File: config.mk
export PLATFORM = ihp-sg13g2
export DESIGN_NAME = fp8_seq_multiplier
export DESIGN_NICKNAME = d
export VERILOG_FILES = /design/src/rtl/fp8_pkg.sv /design/src/rtl/fp8_normalize.sv /design/src/rtl/fp8_seq_multiplier.sv
export SDC_FILE = /design/constraint.sdc
export NUM_CORES = 1
export LEC_CHECK = 0
export BUFFER_PORTS_ARGS = -buffer_cell sg13g2_buf_2
export CORE_MARGIN = 30
export CORE_UTILIZATION = 29
export CTS_CLUSTER_DIAMETER = 120
export DETAILED_ROUTE_END_ITERATION = 6
export PLACE_DENSITY = 0.52
export RECOVER_POWER = 25
export SLEW_MARGIN = 20
export SYNTH_ARGS = -nofsm -noshare
export SYNTH_HDL_FRONTEND = slang
export SYNTH_SLANG_ARGS = --single-unit
File: constraint.sdc
create_clock -name clk -period 3.7 [get_ports clk]
set_input_delay 0.925 -clock clk [delete_from_list [all_inputs] [get_ports clk]]
set_output_delay 0.925 -clock clk [all_outputs]
set_load 0.02 [all_outputs]
File: src/rtl/fp8_pkg.sv
// Shared definitions for the 8-bit floating-point blocks (multiplier and adder):
// format constants, field selects and the multiplier's FSM states.
package fp8_pkg;

    localparam int         BIAS    = 3;
    localparam int         EXP_MAX = 7;
    localparam logic [6:0] SAT_MAG = 7'h7F;

    typedef enum logic [1:0] {IDLE, MUL, NORM, DONE} state_t;

    function automatic logic fp8_sign(input logic [7:0] x);
        return x[7];
    endfunction

    function automatic logic [2:0] fp8_exp(input logic [7:0] x);
        return x[6:4];
    endfunction

    function automatic logic [3:0] fp8_frac(input logic [7:0] x);
        return x[3:0];
    endfunction

endpackage

File: src/rtl/fp8_normalize.sv
// Combinational pack of the raw significand product into fp8, with overflow
// saturation, underflow flush and zero-operand override.
module fp8_normalize #(
    parameter int MANT_W = 4
) (
    input  logic [2*(MANT_W+1)-1:0] acc,
    input  logic signed [5:0]       exp_sum,
    input  logic                    sign,
    input  logic                    zflag,
    output logic [7:0]              c,
    output logic                    ovf,
    output logic                    unf
);
    import fp8_pkg::*;

    localparam int ACC_W = 2 * (MANT_W + 1);

    logic signed [5:0]   e_norm;
    logic [MANT_W-1:0]   frac;

    function automatic logic [7:0] saturate(input logic s);
        return {s, SAT_MAG};
    endfunction

    always_comb begin
        // Product of two 1.x significands lies in [1,4): one bit of renormalisation at most.
        e_norm = exp_sum;
        frac   = acc[ACC_W-3 -: MANT_W];
        if (acc[ACC_W-1]) begin
            e_norm = exp_sum + 6'sd1;
            frac   = acc[ACC_W-2 -: MANT_W];
        end

        c   = '0;
        ovf = 1'b0;
        unf = 1'b0;
        if (!zflag) begin
            if (e_norm > 6'(EXP_MAX)) begin
                c   = saturate(sign);
                ovf = 1'b1;
            end else if (e_norm < 6'sd1) begin
                unf = 1'b1;
            end else begin
                c = {sign, e_norm[2:0], frac};
            end
        end
    end

endmodule

File: src/rtl/fp8_seq_multiplier.sv
// Iterative fp8 multiplier: 5-cycle shift-add over the significands, one pack
// cycle, then a done pulse with the registered product, 7 cycles after start.
module fp8_seq_multiplier #(
    parameter int BIAS   = fp8_pkg::BIAS,
    parameter int MANT_W = 4
) (
    input  logic       clk,
    input  logic       rst,
    input  logic       start,
    input  logic [7:0] A,
    input  logic [7:0] B,
    output logic       busy,
    output logic       done,
    output logic [7:0] C,
    output logic       ovf,
    output logic       unf
);
    import fp8_pkg::*;

    localparam int SIG_W = MANT_W + 1;
    localparam int ACC_W = 2 * SIG_W;
    localparam int CNT_W = $clog2(SIG_W);

    state_t             state, state_nxt;
    logic               accept;
    logic [CNT_W-1:0]   cnt;
    logic [SIG_W-1:0]   mcand, mplier;
    logic [ACC_W-1:0]   acc;
    logic signed [5:0]  exp_sum, exp_sum_in;
    logic               sign, zflag;
    logic [7:0]         c_p, c_n;
    logic               ovf_p, unf_p, ovf_n, unf_n;

    assign exp_sum_in = $signed({3'b000, fp8_exp(A)}) + $signed({3'b000, fp8_exp(B)}) - 6'(BIAS);

    fp8_normalize #(.MANT_W(MANT_W)) u_norm (
        .acc     (acc),
        .exp_sum (exp_sum),
        .sign    (sign),
        .zflag   (zflag),
        .c       (c_n),
        .ovf     (ovf_n),
        .unf     (unf_n)
    );

    // start is ignored while the done pulse is showing, so a held start re-arms one cycle later.
    always_comb begin
        state_nxt = state;
        accept    = 1'b0;
        case (state)
            IDLE: if (start && !done) begin
                accept    = 1'b1;
                state_nxt = MUL;
            end
            MUL:  if (cnt == CNT_W'(SIG_W - 1)) state_nxt = NORM;
            NORM: state_nxt = DONE;
            DONE: state_nxt = IDLE;
            default: state_nxt = IDLE;
        endcase
    end

    always_ff @(posedge clk) begin
        if (rst) begin
            state   <= IDLE;
            busy    <= 1'b0;
            done    <= 1'b0;
            C       <= 8'h00;
            ovf     <= 1'b0;
            unf     <= 1'b0;
            cnt     <= '0;
            mcand   <= '0;
            mplier  <= '0;
            acc     <= '0;
            exp_sum <= '0;
            sign    <= 1'b0;
            zflag   <= 1'b0;
            c_p     <= 8'h00;
            ovf_p   <= 1'b0;
            unf_p   <= 1'b0;
        end else begin
            state <= state_nxt;
            busy  <= (state == MUL) || (state == NORM);
            done  <= (state == DONE);
            case (state)
                // Operand capture
                IDLE: if (accept) begin
                    sign    <= fp8_sign(A) ^ fp8_sign(B);
                    exp_sum <= exp_sum_in;
                    mcand   <= {1'b1, fp8_frac(A)};
                    mplier  <= {1'b1, fp8_frac(B)};
                    acc     <= '0;
                    cnt     <= '0;
                    zflag   <= (fp8_exp(A) == 3'd0) || (fp8_exp(B) == 3'd0);
                end
                // Shift-add, one multiplier bit per cycle
                MUL: begin
                    if (mplier[cnt]) acc <= acc + (ACC_W'(mcand) << cnt);
                    cnt <= cnt + 1'b1;
                end
                // Pack result
                NORM: begin
                    c_p   <= c_n;
                    ovf_p <= ovf_n;
                    unf_p <= unf_n;
                end
                // Publish together with the done pulse
                DONE: begin
                    C   <= c_p;
                    ovf <= ovf_p;
                    unf <= unf_p;
                end
                default: ;
            endcase
        end
    end

endmodule
* Word-level counts from Yosys, hierarchy flattened
Cells that the tools add are included.
** Storage, ports and cells
- Flip-flop bits (word level) :: 55
- Output and inout bits :: 12
- Input bits :: 19
- Logic and storage cells :: 68
** Operators by class
- Equality and inequality tests :: 8
- Shift-type cells :: 1
- Reduce and logical (&&, ||, !) cells :: 12
- Magnitude comparators :: 3
- Bitwise gates (word level) :: 1
- Add/subtract/negate cells :: 5
- Muxes and demuxes :: 22
** Operator list (count)
- $mux W8 :: 3
- $mux W10 :: 2
- $pmux W10 S2 :: 1
- $add A10 B10 Y10 :: 1
- $shl A5 B3 Y10 :: 1
- $mux W1 :: 8
- $pmux W2 S4 :: 1
- $add A6 B2 Y6 const B :: 1
- $gt A6 B4 Y1 const B :: 1
- $logic_not A3 Y1 :: 2
- $lt A6 B2 Y1 const B :: 1
- $mux W6 :: 1
- $ne A2 B2 Y1 const B :: 3
- $pmux W3 S2 :: 1
- $reduce_and A2 Y1 :: 3
- $sub A4 B2 Y5 const B :: 1
- $add A3 B3 Y4 :: 1
- $eq A2 B2 Y1 const B :: 2
- $lt A3 B4 Y1 const B :: 1
- $mux W2 :: 2
- $mux W4 :: 1
- $add A3 B1 Y3 const B :: 1
- $bmux W1 S3 :: 1
- $eq A3 B3 Y1 const B :: 1
- 10 further kinds :: 11

* Longest topological paths before layout
Gate-level depths: netlist of run 1.
- Word-level depth :: 6
- Mapped depth :: 13
- Gate-level depth less buffers :: 11

* Hierarchy
Synthesis of run 1 repeated with hierarchy kept, for this count alone.
** Unflattened totals
- Cells, all modules :: 406
- Area total of the unflattened synthesis :: 5979.9 sq um
** Modules (own cells, without submodules)
- fp8_seq_multiplier :: area an instance 5526.3 sq um, times used 1, seq. area each 2596.4 sq um, cells an instance 367
- fp8_normalize :: area an instance 453.6 sq um, times used 1, seq. area each 0.0 sq um, cells an instance 39

* Least setup slack after synthesis of run 1
Ideal clock, no wire load.
- Path kind :: input-to-reg
- Start point :: input start
- End point :: register acc[7]
- Arrival :: 1.717 ns
- Path buffers :: 0
- Setup time :: 0.119 ns
- Slack :: 1.864 ns
- Stages :: 6
- Required time :: 3.581 ns
- Cells stage by stage :: nor2b_1 o21ai_1 nor2_1 nor2_1 a21o_1 a21o_1
** On the way
- Word-level cells in the longest chain between the ends :: 5
** Ends and longest elaborated chain
- from (decl) :: line fp8_seq_multiplier.sv:9 : input logic start,
- $logic_and A1 B1 Y1 :: line fp8_seq_multiplier.sv:51 : IDLE: if (start && !done) begin
- $mux W1 :: line fp8_seq_multiplier.sv:51
- $mux W1 :: line fp8_seq_multiplier.sv:50 : case (state)
- $ne A2 B2 Y1 (no line)
- $reduce_and A3 Y1 (no line)
- to (signal assigned) :: line fp8_seq_multiplier.sv:97 : if (mplier[cnt]) acc <= acc + (ACC_W'(mcand) << cnt);
- to (decl) :: line fp8_seq_multiplier.sv:28 : logic [ACC_W-1:0] acc;
Every way passes these cells.
A chain may end at the register's enable or synchronous reset.

* Worst setup path in the final report of run 1
- Start point :: register cnt[1]
- End point :: register acc[9]
** On the way
- Word-level cells in the longest chain between the ends :: 4
- Elaborated cells on any way between the ends :: 8
- Classes of those cells :: 1 x add/sub; 1 x eq/ne; 1 x shift; 4 x mux; 1 x reduce/logical
** Ends and longest elaborated chain
- from (decl) :: line fp8_seq_multiplier.sv:26 : logic [CNT_W-1:0] cnt;
- from (signal assigned) :: line fp8_seq_multiplier.sv:98 : cnt <= cnt + 1'b1;
- $shl A5 B3 Y10 or $bmux W1 S3 (tied branches) :: line fp8_seq_multiplier.sv:97
- $add A10 B10 Y10 or $mux W1 (tied branches) :: line fp8_seq_multiplier.sv:97
- $mux W10 or $ne A2 B1 Y1 (tied branches)
- $pmux W10 S2 or $reduce_and A3 Y1 (tied branches)
Several ways; a longest one is shown, not always the timed one. The select of a mux whose other input is x is not followed.

==> results of run 1 <==
## routing by layer
layer	global-route usage, %	vias to the layer above	part of all wire (%)
Metal3	5.769	36	44
Metal2	9.274	1252	54
Metal5	0	-	0
Metal4	0	0	1.6
Metal1	-	1531	-
## metrics by stage
stage | worst slack [ns] | hold WS (ns) | power, mW
4_1_cts | 1.525 | 0.2945 | 1.322
3_3_place_gp | 1.522 | 0.2874 | 0.9810
3_5_place_dp | 1.518 | 0.2866 | 0.9828
5_1_grt | 1.311 | 0.3171 | 1.364
6_report | 1.510 | 0.2911 | 1.306
2_1_floorplan | 1.864 | 0.2739 | 0.9403
## worst max-delay path by stage
stage           start  endpoint  slack, ns  cells after the start
2_1_floorplan   start    acc[7]       1.86                      6
3_3_place_gp    start    acc[7]       1.52                      8
3_5_place_dp    start    acc[7]       1.52                      8
4_1_cts        cnt[1]    acc[9]       1.53                     12
5_1_grt        cnt[1]    acc[9]       1.31                     13
6_report       cnt[1]    acc[9]       1.51                     12
## report_power, final
| part | total (mW) | switching (mW) | internal, mW |
|---|---|---|---|
| clock network | 0.332 | 0.149 | 0.182 |
| logic | 0.149 | 0.0913 | 0.0573 |
| registers | 0.826 | 0.0163 | 0.809 |
## logic make-up after synthesis
logic type,after synthesis,synth area share (%)
other,1,0.1270
XOR/XNOR,12,3.049
AO/OA/AOI/OAI,96,17.08
buffers and inverters,33,4.192
multiplexers,13,4.478
AND/OR/NAND/NOR,179,25.63
flip-flops,53,45.45
## critical path, stage by stage, from the launching register on
cell      delay, ns
dfrbpq_1       0.24
buf_1          0.17
mux2_1         0.21
mux2_1         0.15
and2_1         0.10
a221oi_1       0.30
a21oi_1        0.19
nand3_1        0.07
nand3_1        0.18
nand3_1        0.09
nand4_1        0.14
mux2_1         0.15
a21o_1         0.11
## registers in the layout, summed over array words and instances, names as in the netlist
| name | flops |
|---|---|
| state | 2 |
| C | 8 |
| ovf_p | 1 |
| cnt | 3 |
| sign | 1 |
| busy | 1 |
| ovf | 1 |
| zflag | 1 |
| mplier | 4 |
| exp_sum | 5 |
| c_p | 8 |
| unf_p | 1 |
| unf | 1 |
| acc | 10 |
| mcand | 5 |
| done | 1 |
## cell usage in the layout (no fill, tap or decap), types with 3 or more instances in the layout
| cell | count |
|---|---|
| tiehi | 53 |
| and3_1 | 4 |
| and2_1 | 9 |
| buf_2 | 27 |
| nand3_1 | 5 |
| dfrbpq_1 | 53 |
| nand2_1 | 64 |
| nor3_1 | 20 |
| nor2b_1 | 14 |
| a221oi_1 | 10 |
| nand2b_1 | 3 |
| a21oi_1 | 46 |
| buf_8 | 9 |
| xor2_1 | 6 |
| nor4_1 | 4 |
| inv_1 | 16 |
| nor2_1 | 48 |
| a22oi_1 | 12 |
| mux2_1 | 12 |
| a21o_1 | 8 |
| o21ai_1 | 20 |
| buf_1 | 30 |
| xnor2_1 | 6 |
## final cells by class
type | instances | area share (%)
multi-input combinational | 300 | 43.40
sequential | 53 | 39.26
timing repair buffer | 57 | 6.996
tie | 53 | 5.816
clock buffer | 9 | 3.210
inverter | 13 | 1.070
clock inverter | 3 | 0.2469
==> flow_summary_export.csv, run 1 <==
group,metric,value,unit
outcome,outcome,"finished, final reports clean",
route,dr.pass1.iters,4,
yosys,yosysSeqAreaShare,45.45,%
finish,diodes,0,
yosys,syn_inst,387,
clock_tree,hold_buffers,0,
die,start_util,29.25,%
worst_hold_path,hold_path.class,"flip-flop to flip-flop",
route,route.detailed.drc,0,
clock_tree,clkTransAtPathRegs,0.03,ns
route,dr_wl_metal3,4.623,mm
route,viasPerCell,5.777,
die,die_w,200.4,µm
route,routed-wl-metal4,165,µm
clock_tree,post_cts.repair.setup_buffers,0,
timing,period_share,59.18,%
route,drt-total-wl,10.52,mm
finish,area_growth_syn_to_layout,15.75,%
worst_setup_path,required,3.76,ns
place,gp_congestion,0.5008,
finish,seqCellArea,0.002596,mm²
timing,report.final.hold_viol_count,0,
worst_setup_path,critPathMaxFanout,7,
die,die_area,0.04015,mm²
clock_tree,clkLatencyLatePin,0.18,ns
route,drt-metal2-wl,5.733,mm
finish,fin_nets,506,
global_route,overflow,0,
finish,multi_input_area,0.002870,mm²
pwr,p_per_area,197.5,mW/mm²
yosys,synth_top_area_share,45.45,%
place,dp_cells,476,
finish,nFillCells,1321,
timing,rsz0062_at_grt,"no",
job,maxCapViolations,0,
yosys,yosys_warnings,1,
finish,drive_above_1_share,7.377,%
finish,finalNonFillerCells,488,
global_route,antenna_found_initial,0,
clock_tree,root_buffer,"buf_8",
clock_tree,htreeDepth,3,
yosys,netlist_area,0.005714,mm²
yosys,netlist_top_cells_area,"dfrbpq_1 45%, nand2_1 8.1%, a21oi_1 7.3%",
timing,tns,0,ns
die,core-area,0.01954,mm²
global_route,grt_usage,3.667,%
route,wl_per_cell,21.56,µm
yosys,yosysTopAreaCell,"dfrbpq_1",
die,die_y,200.4,µm
timing,finalCriticalPeriod,2.190,ns
clock_tree,cts_tree,"built",
timing,finalMaxSlewViolations,0,
place,port-buffer-count,30,
worst_hold_path,holdPathEnd,"C[3]",
place,dp.final_hpwl,8.214,mm
global_route,grt_pass1_vias,2829,
timing,max-slew-margin-rel,79.75,%
yosys,synthFlopType,"dfrbpq_1",
finish,fin_util,33.85,%
pwr,irDropWorstVdd,2.457,mV
clock_tree,cts_resized,0,
route,ant_nets,0,
worst_setup_path,crit_type,"flip-flop to flip-flop",
clock_tree,cts_sinks,53,
clock_tree,cts.path.max_buffers,2,
route,vias,2819,
pwr,p_leak,823.8,nW
worst_setup_path,ff2ff_path_depth,12,
die,io_pins,31,
die,floorplan.rows,37,
yosys,syn_avg_cell_area,14.76,µm²
worst_hold_path,hold_start,"c_p[3]",
route,dr.first_iter.drc_count,141,
timing,worst_pin_slew,0.5079,ns
place,dpl_cell_area,0.006390,mm²
global_route,grt_max_degree,9,
timing,setup-violations-final,0,
timing,clock-skew-final,0.002480,ns
timing,fmax,456.7,MHz
timing,drv_fanout,0,
yosys,ys_types,29,
clock_tree,cts-buffers-inserted,9,
yosys,synth_common_cells,"64 x nand2_1, 53 x dfrbpq_1, 48 x nor2_1",
worst_setup_path,r2r-start,"cnt[1]",
global_route,grt_pass1_wl,17.10,mm
worst_setup_path,crit_arrival,2.25,ns
worst_setup_path,rr_endpoint,"acc[9]",
worst_setup_path,r2r_setup_slack,1.51,ns
worst_setup_path,start_kind,"flip-flop",
finish,stdcell_area,0.006613,mm²
worst_setup_path,end_kind,"flip-flop",
die,nWellTaps,0,
worst_hold_path,min_path_cells,2,
yosys,yosysMostFrequentCell,"nand2_1",
yosys,synth_seq_cells,53,
No activity file was read; power rests on OpenSTA's default activity.
==> run 2: changes to the inputs <==
Settings changed: PLACE_DENSITY 0.52 to 0.54.
Clock period 3.7 ns to 1.9 ns, I/O delays scaled along.
==> flow_summary_export.csv, run 2 (synthesized netlist as in run 1, its figures left out) <==
group,metric,value,unit
clock_tree,cts.path.max_buffers,2,
route,drt-total-wl,10.87,mm
clock_tree,htreeDepth,3,
die,core-area,0.01954,mm²
global_route,grt_pass1_vias,2847,
finish,final_common_cell,"nand2_1",
job,maxCapViolations,0,
route,route.detailed.drc,0,
worst_setup_path,end_kind,"flip-flop",
route,dr.pass1.iters,4,
clock_tree,cts_tree,"built",
finish,diodes,0,
global_route,overflow,0,
worst_setup_path,crit_type,"flip-flop to flip-flop",
timing,finalCriticalPeriod,1.817,ns
die,die_area,0.04015,mm²
finish,finalNonFillerCells,511,
clock_tree,clkLatencyLatePin,0.18,ns
route,wl_per_cell,21.27,µm
die,start_util,29.25,%
timing,rsz0062_at_grt,"yes",
worst_setup_path,cpMaxStageDelayCell,"dfrbpq_2",
timing,clock-skew-final,0.003562,ns
pwr,p_leak,809.8,nW
finish,largest-register,"acc",
timing,report.final.hold_viol_count,0,
die,die_w,200.4,µm
timing,worst_pin_slew,0.4689,ns
timing,setup-violations-final,0,
place,gp_congestion,0.4929,
pwr,finalPower,2.558,mW
worst_setup_path,crit_buf_inv,2,
worst_setup_path,cpPeakStageDelay,0.21,ns
finish,layout_common_cells,"63 x nand2_1, 53 x tiehi, 51 x buf_1, 50 x dfrbpq_1, 48 x nor2_1",
place,port-buffer-count,30,
timing,max-slew-margin-rel,81.30,%
clock_tree,clkTransAtPathRegs,0.03,ns
pwr,irDropWorstVdd,3.103,mV
finish,largest_register_ffs,10,
global_route,antenna_found_initial,0,
clock_tree,cts-buffers-inserted,9,
route,vias,2864,
die,io_pins,31,
worst_setup_path,critPathTopFamily,"multiplexers",
place,dp_cells,488,
finish,reg_top3,"acc x10, C x8, c_p x8",
worst_setup_path,start_kind,"flip-flop",
route,viasPerCell,5.605,
finish,nFillCells,1310,
worst_setup_path,crit_arrival,1.88,ns
global_route,grt_usage,3.746,%
global_route,grt_pass1_wl,17.50,mm
die,die_y,200.4,µm
global_route,grt_max_degree,9,
finish,drive_above_1_share,9.393,%
timing,finalMaxSlewViolations,0,
timing,fmax,550.3,MHz
die,nWellTaps,0,
worst_setup_path,critPathMaxFanout,4,
clock_tree,hold_buffers,0,
clock_tree,cts_sinks,53,
place,dp.final_hpwl,8.567,mm
worst_setup_path,path_cells,"mux2_1, mux2_1, and2_1, a221oi_1, buf_2, a22oi_1, nand3_1, nand3_1, buf_4, nand3_1, nand4_1, mux2_1, a21o_1",
finish,area_growth_syn_to_layout,19.75,%
timing,drv_fanout,0,
die,floorplan.rows,37,
pwr,p_per_area,373.8,mW/mm²
worst_hold_path,hold_path.class,"flip-flop to flip-flop",
route,ant_nets,0,
route,dr.first_iter.drc_count,78,
worst_setup_path,required,1.97,ns
finish,fin_nets,529,
outcome,outcome,"finished, final reports clean",
clock_tree,root_buffer,"buf_8",
timing,tns,0,ns
timing,period_share,95.64,%
==> run 2: where the power goes <==
group	total (mW)	internal, mW	switching, mW
clock network	0.637	0.354	0.283
logic	0.311	0.126	0.185
registers	1.61	1.58	0.0321
total	2.56	2.06	0.500
==> run 2: final timing paths <==
path,end,cells past startpoint,from,slack [ns]
hold reg to reg,C[1],2,C[1],0.29
hold / removal,C[1],2,C[1],0.29
setup / recovery,acc[9],13,cnt[1],0.08
setup reg to reg,acc[9],13,cnt[1],0.08
==> run 2: layout make-up <==
class | count | area, µm² | share of cell area (%)
Inverter | 13 | 70.76 | 1.034
Sequential cell | 53 | 2602 | 38.03
Clock buffer | 9 | 212.3 | 3.103
Timing Repair Buffer | 80 | 653.2 | 9.547
Clock inverter | 3 | 16.33 | 0.2387
Tie cell | 53 | 384.7 | 5.622
Multi-Input combinational cell | 300 | 2903 | 42.43
==> run 2: per-layer routing <==
layer	global-route usage (%)	wire [µm]	part of all wire, %
Metal2	9.352	5826	54
Metal3	5.987	4715	43
Metal4	0	328	3.0
Metal5	0	0	0
==> run 2: through the flow <==
step           hold WS (ns)  instance area [µm²]  setup slack [ns]  utilization (%)
6_report             0.2941                 6842           0.08286            35.02
5_1_grt              0.3077                 6842          -0.04649            35.02
4_1_cts              0.3003                 6735          0.004580            34.48
3_5_place_dp         0.2923                 6485          -0.01837            33.19
3_3_place_gp         0.2897                 6485           0.05840            33.19
2_1_floorplan        0.2739                 6091            0.1085                -
==> run 2: what timing repair did <==
item | in CTS | in global routing
pin swaps | 1 | 12
cloned | 0 | 0
setup endpoints to repair | 3 | 5
resized for setup | 1 | 15
setup buffers | 1 | 10
==> run 2: worst register-to-register path, stage delays in order, from the launching register on <==
cell and delay [ns]:
dfrbpq_2 0.21, mux2_1 0.19, mux2_1 0.14, and2_1 0.10
a221oi_1 0.15, buf_2 0.12, a22oi_1 0.11, nand3_1 0.07
nand3_1 0.09, buf_4 0.10, nand3_1 0.04, nand4_1 0.13
mux2_1 0.15, a21o_1 0.10
==> run 3: changes to the inputs <==
--- a/constraint.sdc
+++ b/constraint.sdc
@@ -3,2 +3,2 @@
 set_output_delay 0.475 -clock clk [all_outputs]
-set_load 0.02 [all_outputs]
+set_load 0.1 [all_outputs]
==> flow_summary_export.csv, run 3 (synthesized netlist as in run 1, its figures left out) <==
group,metric,value,unit
finish,largest-register,"acc",
finish,reg_top3,"acc x10, C x8, c_p x8",
global_route,antenna_found_initial,0,
clock_tree,cts-buffers-inserted,9,
route,wl_per_cell,21.23,µm
place,gp_congestion,0.4929,
clock_tree,htreeDepth,3,
die,start_util,29.25,%
route,viasPerCell,5.597,
timing,period_share,95.63,%
job,maxCapViolations,0,
finish,fin_nets,529,
die,die_area,0.04015,mm²
timing,fmax,550.3,MHz
route,dr.pass1.iters,4,
die,die_w,200.4,µm
clock_tree,hold_buffers,0,
global_route,grt_usage,3.746,%
clock_tree,cts.path.max_buffers,2,
worst_setup_path,start_kind,"flip-flop",
worst_setup_path,crit_type,"flip-flop to flip-flop",
finish,drive_above_1_share,10.96,%
route,ant_nets,0,
timing,tns,0,ns
finish,area_growth_syn_to_layout,20.01,%
worst_hold_path,hold_path.class,"flip-flop to flip-flop",
die,io_pins,31,
place,dp.final_hpwl,8.567,mm
timing,finalMaxSlewViolations,0,
clock_tree,clkTransAtPathRegs,0.04,ns
timing,report.final.hold_viol_count,0,
timing,max-slew-margin-rel,81.46,%
worst_setup_path,critPathMaxFanout,4,
die,die_y,200.4,µm
finish,largest_register_ffs,10,
global_route,grt_pass1_wl,17.50,mm
route,dr.first_iter.drc_count,101,
worst_setup_path,crit_arrival,1.88,ns
timing,clock-skew-final,0.005085,ns
outcome,outcome,"finished, final reports clean",
place,port-buffer-count,30,
route,drt-total-wl,10.85,mm
pwr,p_leak,809.4,nW
global_route,grt_pass1_vias,2847,
timing,finalCriticalPeriod,1.817,ns
worst_setup_path,cpMaxStageDelayCell,"dfrbpq_2",
finish,final_common_cell,"nand2_1",
worst_setup_path,path_cells,"mux2_1, mux2_1, and2_1, a221oi_1, buf_2, a22oi_1, nand3_1, nand3_1, buf_4, nand3_1, nand4_1, mux2_1, a21o_1",
pwr,finalPower,2.565,mW
global_route,overflow,0,
worst_setup_path,crit_buf_inv,2,
die,floorplan.rows,37,
worst_setup_path,required,1.97,ns
global_route,grt_max_degree,9,
finish,layout_common_cells,"63 x nand2_1, 53 x tiehi, 50 x dfrbpq_1, 48 x nor2_1",
pwr,p_per_area,374.1,mW/mm²
route,route.detailed.drc,0,
timing,drv_fanout,0,
finish,diodes,0,
worst_setup_path,end_kind,"flip-flop",
timing,setup-violations-final,0,
clock_tree,clkLatencyLatePin,0.18,ns
clock_tree,cts_tree,"built",
timing,worst_pin_slew,0.4649,ns
clock_tree,cts_sinks,53,
pwr,irDropWorstVdd,3.103,mV
worst_setup_path,critPathTopFamily,"multiplexers",
die,core-area,0.01954,mm²
timing,rsz0062_at_grt,"yes",
route,vias,2860,
clock_tree,root_buffer,"buf_8",
worst_setup_path,cpPeakStageDelay,0.21,ns
die,nWellTaps,0,
## run 3: cell count changes in the layout (fill, tap and decap cells not counted)
cell | previous run | this run
buf_1 | 51 | 43
buf_2 | 27 | 35
## run 3: area by class of cell
cell class,instances,area [µm²]
clock buffer,9,212.3
clock inverter,3,16.33
fill,1309,12680
inverter,13,70.76
multi-input combinational,300,2903
sequential,53,2602
tie,53,384.7
timing repair buffer,80,667.7
## run 3: worst reg2reg max path, delay by kind of cell, from the launching register on
kind                   cells  stage delay, ns
flip-flops                 1            0.21
AO/OA/AOI/OAI              3            0.36
multiplexers               3            0.48
buffers and inverters      2            0.22
AND/OR/NAND/NOR            5            0.43
## run 3: final timing paths
path,from,to,slack [ns],cells past startpoint
worst max-delay path,cnt[1],acc[9],0.08,13
worst min-delay path,C[1],C[1],0.29,2
worst max register to register,cnt[1],acc[9],0.08,13
worst min register to register,C[1],C[1],0.29,2
## run 3: layer usage
layer	vias up	wire [µm]	share of wire (%)	global-route usage [%]
Metal5	-	55	0.51	0
Metal4	5	342	3.2	0
Metal3	31	4664	43	5.987
Metal2	1242	5785	53	9.352
Metal1	1582	-	-	-
## run 3: per-stage QoR
| step | instances | worst slack, ns | area [µm²] | hold WS (ns) | util [%] |
|---|---|---|---|---|---|
| 3_3_place_gp | 488 | 0.05840 | 6485 | 0.2897 | 33.19 |
| 2_1_floorplan | 439 | 0.1085 | 6091 | 0.2739 | - |
| 5_1_grt | 511 | -0.04649 | 6857 | 0.3077 | 35.10 |
| 4_1_cts | 501 | 0.004580 | 6735 | 0.3003 | 34.48 |
| 3_5_place_dp | 488 | -0.01837 | 6485 | 0.2923 | 33.19 |
| 6_report | 511 | 0.08296 | 6857 | 0.2941 | 35.10 |
## run 3: timing repair
action	4_1_cts	5_1_grt
pin swaps	1	12
setup buffers	1	10
resized for setup	1	15
setup endpoints to repair	3	5
## run 3: where the power goes
group / internal [mW] / total [mW] / switching, mW
registers: 1.58 / 1.61 / 0.0321
clock network: 0.354 / 0.636 / 0.282
logic: 0.126 / 0.320 / 0.194
